<file path="src/rtl/mem_port_arbiter.sv">
// Arbiter sharing one single-ported I/D memory between IF fetch and MEM load/store.
// Define ARB_RR_EN for round-robin priority; default build is fixed DM-over-IF priority.
module mem_port_arbiter #(
  parameter int AW = 32,
  parameter int DW = 32
) (
  input  logic          clock,
  input  logic          reset,
  input  logic          if_req,
  input  logic [AW-1:0] if_addr,
  output logic [DW-1:0] if_rdata,
  output logic          if_done,
  output logic          if_stall,
  input  logic          dm_req,
  input  logic          dm_we,
  input  logic [AW-1:0] dm_addr,
  input  logic [DW-1:0] dm_wdata,
  output logic [DW-1:0] dm_rdata,
  output logic          dm_done,
  output logic          dm_stall,
  output logic          mem_req,
  output logic          mem_we,
  output logic [AW-1:0] mem_addr,
  output logic [DW-1:0] mem_wdata,
  input  logic [DW-1:0] mem_rdata,
  input  logic          mem_ack
);

  typedef enum logic [1:0] {
    IDLE     = 2'd0,
    GRANT_IF = 2'd1,
    GRANT_DM = 2'd2,
    RESP     = 2'd3
  } state_t;

  state_t        state_q, state_d;
  logic          mem_req_q, mem_req_d;
  logic          mem_we_q, mem_we_d;
  logic [AW-1:0] mem_addr_q, mem_addr_d;
  logic [DW-1:0] mem_wdata_q, mem_wdata_d;
  logic [DW-1:0] if_rdata_q, if_rdata_d;
  logic [DW-1:0] dm_rdata_q, dm_rdata_d;
  logic          if_done_q, if_done_d;
  logic          dm_done_q, dm_done_d;
  logic          grant_dm;

`ifdef ARB_RR_EN
  // 1 = DM won the most recent arbitration, 0 = IF
  logic last_grant_q, last_grant_d;

  assign grant_dm = dm_req & (~if_req | ~last_grant_q);
`else
  assign grant_dm = dm_req;
`endif

  always_comb begin
    state_d     = state_q;
    mem_req_d   = mem_req_q;
    mem_we_d    = mem_we_q;
    mem_addr_d  = mem_addr_q;
    mem_wdata_d = mem_wdata_q;
    if_rdata_d  = if_rdata_q;
    dm_rdata_d  = dm_rdata_q;
    if_done_d   = 1'b0;
    dm_done_d   = 1'b0;
`ifdef ARB_RR_EN
    last_grant_d = last_grant_q;
`endif

    case (state_q)
      IDLE: begin
        if (grant_dm) begin
          state_d     = GRANT_DM;
          mem_req_d   = 1'b1;
          mem_we_d    = dm_we;
          mem_addr_d  = dm_addr;
          mem_wdata_d = dm_wdata;
`ifdef ARB_RR_EN
          last_grant_d = 1'b1;
`endif
        end else if (if_req) begin
          state_d     = GRANT_IF;
          mem_req_d   = 1'b1;
          mem_we_d    = 1'b0;
          mem_addr_d  = if_addr;
          mem_wdata_d = '0;
`ifdef ARB_RR_EN
          last_grant_d = 1'b0;
`endif
        end
      end

      GRANT_IF: begin
        if (mem_ack) begin
          state_d    = RESP;
          mem_req_d  = 1'b0;
          if_rdata_d = mem_rdata;
          if_done_d  = 1'b1;
        end
      end

      GRANT_DM: begin
        if (mem_ack) begin
          state_d   = RESP;
          mem_req_d = 1'b0;
          dm_done_d = 1'b1;
          // stores leave the load-data register untouched
          if (!mem_we_q) begin
            dm_rdata_d = mem_rdata;
          end
        end
      end

      RESP: begin
        state_d = IDLE;
      end

      default: begin
        state_d = IDLE;
      end
    endcase
  end

  // reset discards any in-flight transaction, so a late ack finds us in IDLE
  always_ff @(posedge clock) begin
    if (!reset) begin
      state_q     <= IDLE;
      mem_req_q   <= 1'b0;
      mem_we_q    <= 1'b0;
      mem_addr_q  <= '0;
      mem_wdata_q <= '0;
      if_rdata_q  <= '0;
      dm_rdata_q  <= '0;
      if_done_q   <= 1'b0;
      dm_done_q   <= 1'b0;
`ifdef ARB_RR_EN
      last_grant_q <= 1'b0;
`endif
    end else begin
      state_q     <= state_d;
      mem_req_q   <= mem_req_d;
      mem_we_q    <= mem_we_d;
      mem_addr_q  <= mem_addr_d;
      mem_wdata_q <= mem_wdata_d;
      if_rdata_q  <= if_rdata_d;
      dm_rdata_q  <= dm_rdata_d;
      if_done_q   <= if_done_d;
      dm_done_q   <= dm_done_d;
`ifdef ARB_RR_EN
      last_grant_q <= last_grant_d;
`endif
    end
  end

  assign mem_req   = mem_req_q;
  assign mem_we    = mem_we_q;
  assign mem_addr  = mem_addr_q;
  assign mem_wdata = mem_wdata_q;
  assign if_rdata  = if_rdata_q;
  assign dm_rdata  = dm_rdata_q;
  assign if_done   = if_done_q;
  assign dm_done   = dm_done_q;

  assign if_stall  = if_req & ~if_done_q;
  assign dm_stall  = dm_req & ~dm_done_q;

endmodule

</file>
<file path="config.mk">
export PLATFORM = asap7
export DESIGN_NAME = mem_port_arbiter
export DESIGN_NICKNAME = d
export VERILOG_FILES = /design/src/rtl/mem_port_arbiter.sv
export SDC_FILE = /design/constraint.sdc
export NUM_CORES = 1
export LEC_CHECK = 0
export ABC_AREA = 0
export BUFFER_PORTS_ARGS = -buffer_cell BUFx2_ASAP7_75t_R
export CAP_MARGIN = 30
export CORE_MARGIN = 1
export CORE_UTILIZATION = 40
export CORNER = BC
export DETAILED_ROUTE_END_ITERATION = 8
export PLACE_DENSITY = 0.68
export SYNTH_ARGS = -nofsm -noshare
export SYNTH_HDL_FRONTEND = slang
export SYNTH_SLANG_ARGS = --single-unit
</file>
<file path="constraint.sdc">
# times in ps, capacitances in fF
create_clock -name clock -period 200 [get_ports clock]
set_input_delay 20 -clock clock [delete_from_list [all_inputs] [get_ports clock]]
set_output_delay 20 -clock clock [all_outputs]
set_load 5 [all_outputs]
</file>
==> metrics.yaml, run 1 <==
skew_ps: 3.41
power_uw: 3230
cp.required_ps: 180
ioPinCount: 268
place.gp.congestion: 0.563
clock_sinks: 134
dr_total_vias: 7981
fillerInstances: 1146
grt_first_pass_wirelength_um: 3720
p_per_area_mw_per_mm2: 25300
grt_usage_pct: 10.1
worstPathCellList: "INVx1, BUFx6f, BUFx3"
initial_core_util_pct: 40.8
min_period_ps: 193
max_stage_delay_ps: 43
cp_slowest_cell: "DFFHQNx1"
tightest_slew_ps: 93.1
first_global_vias: 7641
die-area_um2: 282
cp-start-kind: "register"
end_kind: "output port"
wl_m2_um: 887
cp.arrival_ps: 173
crit_fanout: 33
io_buffers: 267
htree_levels: 4
synth_seq_area_share_pct: 44.6
grt_max_degree: 58
ys_types: 21
root_buffer: "BUFx4"
mappedNetlistArea_um2: 87.7
status: "finished, final reports clean"
dr_wl_m3_um: 1110
die_y_um: 16.8
clk_pin_slew_ps: 12
drv_cap: 0
cts_tree: "done"
fin_tns_setup_ps: 0
syn_nets: 838
first_pass_iters: 4
area_growth_pct: 45.5
hp-class: "input pin to register"
synth.avg_cell_area_um2: 0.125
postRouteWirelength_um: 2400
vias_per_cell: 6.33
num_rows: 54
rsz0062_at_grt: "false"
hold_viol_final: 0
clk-insertion-delay-late_ps: 61
fin_nets: 1274
synth_seq_cells: 134
setup_viol: 0
p_leak_uw: 0.0809
core_area_um2: 215
timing.fmax_mhz: 5180
layout-drive-gt1-share_pct: 61.8
cts_buffers: 17
grt-ovfl-total: 0
drt_iter0_markers: 125
hpwlAfterDp_um: 1610
cts_buffer_depth: 2
critPathTopFamily: "buffers and inverters"
dr_wl_m4_um: 258
postRouteAntennaNets: 0
wl_per_cell_um: 1.90
antenna_cells: 0
crit_type: "register to output port"
die_w_um: 16.8
maxSlewHeadroom_pct: 70.9
drcViolationCount: 0
crit_buf_inv: 3
syn_inst: 704
ir_drop_v: 0.00884
drv_slew: 0
synth_warnings: 1
post-route-period-util_pct: 96.5
[logic make-up (layout without fill, tap and decap cells)]
group	after synthesis	in the layout	synth area share (%)
buffers and inverters	230	679	14.6
AND/OR/NAND/NOR	171	171	18.2
AO/OA/AOI/OAI	168	168	22.4
flip-flops	134	134	44.6
XOR/XNOR	1	1	0.183
[power by group]
part | switching, uW | internal [uW] | total [uW] | leakage, uW
combinational | 455 | 412 | 867 | 0.0537
clock | 493 | 687 | 1180 | 0.00538
sequential | 34.2 | 1150 | 1180 | 0.0218
total | 983 | 2250 | 3230 | 0.0809
[cell usage after synthesis (all sizes together)]
cell type,number,area (um2)
NAND2,2,0.175
AO21,32,2.80
OAI21,1,0.117
OA211,97,11.3
DFFHQN,134,39.1
AND4,2,0.204
INV,170,7.45
NAND3,1,0.160
AND2,69,6.04
OA21,4,0.408
BUF,60,5.35
XNOR2,1,0.160
AOI221,1,0.204
OR4,64,6.53
AND3,1,0.0875
OAI22,33,4.81
OR2,32,2.80
[through the flow]
step | util, % | cells | cell area [um2] | worst slack (ps) | hold WS, ps
after floorplan | - | 704 | 87.7 | 32.5 | 20.7
after global placement | 50.1 | 1044 | 108 | 32.7 | 39.7
after detailed placement | 50.1 | 1044 | 108 | 31.4 | 40.4
after CTS | 57.8 | 1215 | 124 | 3.65 | 0.201
after global routing | 59.3 | 1261 | 128 | 0.540 | -0.145
final | 59.3 | 1261 | 128 | 7.01 | 3.39
[layer usage]
metal,vias to the layer above,part of all wire (%),track usage (%)
M7,-,0,0
M6,0,0.042,0
M5,2,6.0,3.56
M4,178,11,4.59
M3,532,46,19.4
M2,4070,37,22.0
M1,3199,-,-
[timing repair]
action                                  in CTS  in global routing
endpoints found under the setup margin       1                  1
gates resized for setup                      3                  1
gates cloned                                 0                  0
setup buffers                                0                  2
hold buffers                               139                 44
endpoints found under the hold margin      131                 26
[worst reg2reg max path: cells and delay by family (launching register included)]
| family | cells | stage delay (ps) |
|---|---|---|
| AO/OA/AOI/OAI | 1 | 26 |
| flip-flops | 1 | 41 |
| AND/OR/NAND/NOR | 2 | 53 |
| buffers and inverters | 3 | 55 |
[final cells by class]
cell class | instances | area, um2 | share of cell area (%)
clock buffer | 20 | 4.48 | 3.51
clock inverter | 12 | 1.71 | 1.34
inverter | 170 | 7.45 | 5.84
multi-input combinational | 340 | 35.8 | 28.1
sequential | 134 | 39.1 | 30.6
tap | 108 | 3.15 | 2.47
timing repair buffer | 477 | 35.9 | 28.1
[sequential cells by signal (all words and copies together) (netlist names)]
| register | flops |
|---|---|
| mem_wdata | 32 |
| mem_req | 1 |
| if_rdata | 32 |
| mem_addr | 32 |
| if_done | 1 |
| state_q | 2 |
| mem_we | 1 |
| dm_done | 1 |
| dm_rdata | 32 |
[cell usage in the layout (no fill, tap or decap)]
| cell | instances |
|---|---|
| BUFx10 | 16 |
| BUFx4 | 1 |
| AOI221x1 | 1 |
| INVx5 | 2 |
| OAI21x1 | 1 |
| INVx1 | 169 |
| OA21x2 | 4 |
| OR4x1 | 64 |
| AND2x2 | 69 |
| OAI22x1 | 33 |
| NAND2x1 | 2 |
| CKINVDCx6p67 | 2 |
| INVx3 | 3 |
| AND4x1 | 2 |
| INVx6 | 5 |
| NAND3x1 | 1 |
| XNOR2x2 | 1 |
| AND3x1 | 1 |
| INVx2 | 1 |
| BUFx12 | 1 |
| BUFx24 | 2 |
| AO21x1 | 32 |
| BUFx2 | 449 |
| BUFx3 | 16 |
| BUFx6f | 12 |
| OA211x2 | 97 |
| DFFHQNx1 | 134 |
| OR2x2 | 32 |
[path summary, 6_finish.rpt]
kind,end,cells after the start,slack (ps),start
worst max register to register,dm_rdata[0],6,21,state_q[0]
worst min-delay path,mem_addr[17],4,3,if_addr[17]
worst min register to register,mem_req,2,47,mem_req
worst max-delay path,mem_we,3,7,mem_we
Power figures use the tool's default switching activity.
==> inputs of run 2 (changes only) <==
--- a/config.mk
+++ b/config.mk
@@ -13,5 +13,5 @@
 export CORNER = BC
 export DETAILED_ROUTE_END_ITERATION = 8
-export PLACE_DENSITY = 0.68
+export PLACE_DENSITY = 0.73
 export SYNTH_ARGS = -nofsm -noshare
 export SYNTH_HDL_FRONTEND = slang
==> constraint.sdc (replaced) <==
# times in ps, capacitances in fF
create_clock -name clock -period 200 [get_ports clock]
set_input_delay 60 -clock clock [delete_from_list [all_inputs] [get_ports clock]]
set_output_delay 60 -clock clock [all_outputs]
set_load 5 [all_outputs]
==> metrics.yaml, run 2 (same netlist as run 1, synthesis figures left out) <==
status: "finished, final reports clean"
drcViolationCount: 0  # unchanged
root_buffer: "BUFx4"
power_uw: 3060  # -5.1%
io_buffers: 267  # unchanged
grt_usage_pct: 9.39  # -0.70 points
reg2regPathDepth: 5  # -1
antenna_cells: 0  # unchanged
timing.critical_path.from: "dm_done"
cts_buffer_depth: 2  # unchanged
timing.fmax_mhz: 5140  # -0.73%
postRouteWirelength_um: 2200  # -8.5%
cts_buffers: 17  # unchanged
p_per_area_mw_per_mm2: 26800  # +5.9%
reg2reg_slack_ps: 36  # +15 ps
r2r-start: "state_q[1]"
placed_cells: 1053  # +0.86%
fin_util_pct: 53.1  # -6.2 points
initial_core_util_pct: 40.8  # unchanged
tightest_slew_ps: 70.7  # -22.4 ps
end_kind: "output port"
layout-drive-gt1-share_pct: 55.1  # -6.8 points
cp.required_ps: 140  # -40 ps
clk-insertion-delay-late_ps: 59  # -2 ps
cts_tree: "done"
die-area_um2: 282  # unchanged
hpwlAfterDp_um: 1640  # +1.6%
ioPinCount: 268  # unchanged
max_stage_delay_ps: 38  # -5 ps
die_y_um: 16.8  # unchanged
cp_slowest_cell: "DFFHQNx1"
place.gp.congestion: 0.550  # -2.3%
drv_slew: 0  # unchanged
cp.arrival_ps: 134  # -39 ps
die_w_um: 16.8  # unchanged
maxSlewHeadroom_pct: 77.9  # +7.0 points
hold_buffers: 0  # -100%
worstPathCellList: "AND2x2, BUFx3"
num_rows: 54  # unchanged
first_global_vias: 6867  # -10%
mostFrequentLayoutCell: "BUFx2"
drv_cap: 0  # unchanged
grt_first_pass_wirelength_um: 3430  # -7.7%
fillerInstances: 1132  # -1.2%
wl_per_cell_um: 2.02  # +6.4%
grt-ovfl-total: 0  # unchanged
p_leak_uw: 0.0732  # -9.5%
htree_levels: 4  # unchanged
reg2reg_to: "dm_rdata[26]"
hp-class: "input pin to register"
grt_max_degree: 46  # -21%
regArea_um2: 39.1  # unchanged
first_pass_iters: 4  # unchanged
setup_viol: 0  # unchanged
hold_viol_final: 0  # unchanged
crit_fanout: 2  # -94%
crit_type: "register to output port"
vias_per_cell: 6.54  # +3.3%
cp-start-kind: "register"
rsz0062_at_grt: "true"
drt_iter0_markers: 188  # +50%
hold_ws_ps: 16.0  # +12.6 ps
dr_total_vias: 7092  # -11%
postRouteAntennaNets: 0  # unchanged
core_area_um2: 215  # unchanged
min_period_ps: 194  # +1.41 ps
fin_nets: 1099  # -14%
worstSetupEndpoint: "dm_stall"
skew_ps: 2.49  # -0.915 ps
clk_pin_slew_ps: 11  # about the same
post-route-period-util_pct: 97.2  # +0.71 points
clock_sinks: 134  # unchanged
instances_no_fill: 1085  # -14%
ir_drop_v: 0.00694  # -21%
multi_input_area_um2: 35.8  # unchanged
mostFrequentLayoutCells: "BUFx2, INVx1, DFFHQNx1"
fin_tns_setup_ps: 0  # unchanged
area_growth_pct: 30.3
-- run 2: cell count changes in the layout (fill, tap and decap cells not counted), sizes merged --
cell,change
BUF,-173
CKINVDC,-2
INV,-1
-- run 2: worst max-delay path, delay by kind of cell (launching register included) --
family / cells / cell delay (ps)
buffers and inverters: 1 / 16
and+or+nand+nor: 1 / 18
DFF: 1 / 38
-- run 2: layout make-up --
type	instances	area share (%)
sequential	134	34.2
multi-input combinational	340	31.3
timing repair buffer	302	20.6
inverter	170	6.53
clock buffer	22	3.91
tap	108	2.76
clock inverter	9	0.676
-- run 2: through the flow --
stage | worst slack [ps] | cell area, um2
after floorplan | 11.5 | 87.7
after global placement | 12.2 | 109
after detailed placement | 11.4 | 109
after CTS | 0.511 | 114
after global routing | -1.12 | 114
final | 5.60 | 114
-- run 2: layer usage --
metal / routed length (um) / global-route usage (%) / share of wire (%)
M7: 0 / 0 / 0
M6: 0 / 0 / 0
M5: 151 / 4.21 / 6.9
M4: 240 / 4.24 / 11
M3: 976 / 17.2 / 44
M2: 826 / 20.7 / 38
-- run 2: how the worst min path moves through the flow --
| stage | cells past startpoint | from | slack [ps] | to |
|---|---|---|---|---|
| floorplan | 2 | mem_wdata[22] | 46 | mem_wdata[22] |
| global placement | 2 | mem_req | 46 | mem_req |
| detailed placement | 2 | mem_req | 47 | mem_req |
| CTS | 2 | mem_ack | 14 | dm_done |
| global route | 2 | mem_ack | 14 | dm_done |
| finish | 2 | mem_ack | 16 | dm_done |
-- run 2: power breakdown --
group / switching [uW] / leakage, uW / internal [uW] / total [uW]
clock: 436 / 0.00482 / 650 / 1090
combinational: 435 / 0.0466 / 360 / 795
sequential: 33.6 / 0.0218 / 1150 / 1180
total: 905 / 0.0732 / 2160 / 3060
-- run 2: what timing repair did --
item                                    4_1_cts  5_1_grt
gates resized for setup                       2        4
setup buffers                                 1        0
endpoints found under the setup margin        1        3
==> inputs of run 3 (changes only) <==
CORE_UTILIZATION = 50   (was 40)
PLACE_DENSITY = 0.86   (was 0.73)
==> metrics.yaml, run 3 (same netlist as run 1, synthesis figures left out) <==
status: "finished, final reports clean"
crit_buf_inv: 2  # +1
worstPathCellList: "INVx2, BUFx6f"
hold_buffers: 0  # unchanged
clk-insertion-delay-late_ps: 60  # about the same
max_stage_delay_ps: 41  # +4 ps
drcViolationCount: 0  # unchanged
ioPinCount: 268  # unchanged
tightest_slew_ps: 66.2  # -4.55 ps
wl_per_cell_um: 2.02  # about the same
postLayoutCellArea_um2: 114  # +0.10%
maxSlewHeadroom_pct: 79.3  # +1.4 points
skew_ps: 3.35  # +0.859 ps
grt-ovfl-total: 0  # unchanged
post-route-period-util_pct: 97.5  # +0.28 points
layout-drive-gt1-share_pct: 55.1  # unchanged
cp.arrival_ps: 135  # about the same
postRouteAntennaNets: 0  # unchanged
grt_usage_pct: 11.4  # +2.0 points
num_rows: 48  # -11%
wl_m2_um: 768  # -7.0%
hold_ws_ps: 17.8  # +1.81 ps
fin_nets: 1100  # +0.091%
cts_buffer_depth: 2  # unchanged
dr_total_vias: 7198  # +1.5%
cts_buffers: 17  # unchanged
crit_fanout: 4  # +2
die-area_um2: 232  # -18%
dr_wl_m3_um: 943  # -3.4%
die_w_um: 15.2  # -9.3%
cp-start-kind: "register"
dr_wl_m4_um: 295  # +23%
min_period_ps: 195  # +0.565 ps
cp_slowest_cell: "DFFHQNx1"
io_buffers: 267  # unchanged
root_buffer: "BUFx4"
mostFrequentLayoutCells: "BUFx2, INVx1, DFFHQNx1"
drv_slew: 0  # unchanged
drv_cap: 0  # unchanged
ir_drop_v: 0.00852  # +23%
timing.fmax_mhz: 5130  # -0.29%
drt_iter0_markers: 218  # +16%
mostFrequentLayoutCell: "BUFx2"
vias_per_cell: 6.71  # +2.6%
fin_util_pct: 67.0  # +14 points
place_area_um2: 109  # -0.27%
first_pass_iters: 3  # -1
grt_max_degree: 57  # +24%
end_kind: "output port"
setup_viol: 0  # unchanged
hold_viol_final: 0  # unchanged
hp-class: "input pin to register"
area_growth_pct: 30.4
cts_tree: "done"
postRouteWirelength_um: 2170  # -1.1%
p_leak_uw: 0.0737  # +0.71%
rsz0062_at_grt: "true"
crit_type: "register to output port"
cp.required_ps: 140  # about the same
hpwlAfterDp_um: 1600  # -2.3%
place.gp.congestion: 0.571  # +3.8%
power_uw: 3130  # +2.3%
critPathTopFamily: "flip-flops"
p_per_area_mw_per_mm2: 27400  # +2.2%
clk_pin_slew_ps: 11  # about the same
htree_levels: 4  # unchanged
core_area_um2: 171  # -21%
die_y_um: 15.2  # -9.3%
initial_core_util_pct: 51.3  # +11 points
antenna_cells: 0  # unchanged
clock_sinks: 134  # unchanged
first_global_vias: 7052  # +2.7%
grt_first_pass_wirelength_um: 3430  # unchanged
-- run 3: cell count changes in the layout (fill, tap and decap cells not counted) --
cell	change
INVx3	-3
BUFx2	+1
BUFx24	+1
BUFx3	-1
BUFx6f	+1
INVx6	+1
-- run 3: stage by stage --
stage	setup slack (ps)	instances	TNS [ps]
floorplan	11.5	704	0
global placement	12.4	1041	0
finish	5.03	1073	0
detailed placement	9.63	1041	0
CTS	1.17	1072	0
global route	-2.07	1073	-2.07
-- run 3: layer usage --
metal / global-route usage (%) / vias up / part of all wire [%]
M1: - / 2849 / -
M2: 25.3 / 3594 / 35
M3: 20.6 / 589 / 43
M4: 5.22 / 164 / 14
M5: 5.34 / 2 / 7.5
M6: 0 / 0 / 0
M7: 0 / - / 0
-- run 3: timing repair --
| action | 4_1_cts | 5_1_grt |
|---|---|---|
| setup buffers | 1 | 1 |
| endpoints found under the setup margin | 1 | 2 |
| resized for setup | 2 | 3 |
-- run 3: path summary, 6_finish.rpt --
check        startpoint           end  slack (ps)  cells past startpoint
min reg2reg     mem_req       mem_req          47                      2
max reg2reg  state_q[1]  dm_rdata[19]          30                      5
min             mem_ack       dm_done          18                      2
max              mem_we        mem_we           5                      2
-- run 3: cell type report --
type                       instances  area [um2]
clock buffer                      23        4.90
clock inverter                     7       0.671
fill                             878        56.4
inverter                         170        7.46
multi-input combinational        340        35.8
sequential                       134        39.1
tap                               96        2.80
timing repair buffer             303        23.6
-- run 3: power by group --
| group | internal [uW] | switching, uW | total (uW) |
|---|---|---|---|
| Clock | 714 | 438 | 1150 |
| Sequential | 1150 | 34.1 | 1180 |
| Combinational | 363 | 437 | 800 |
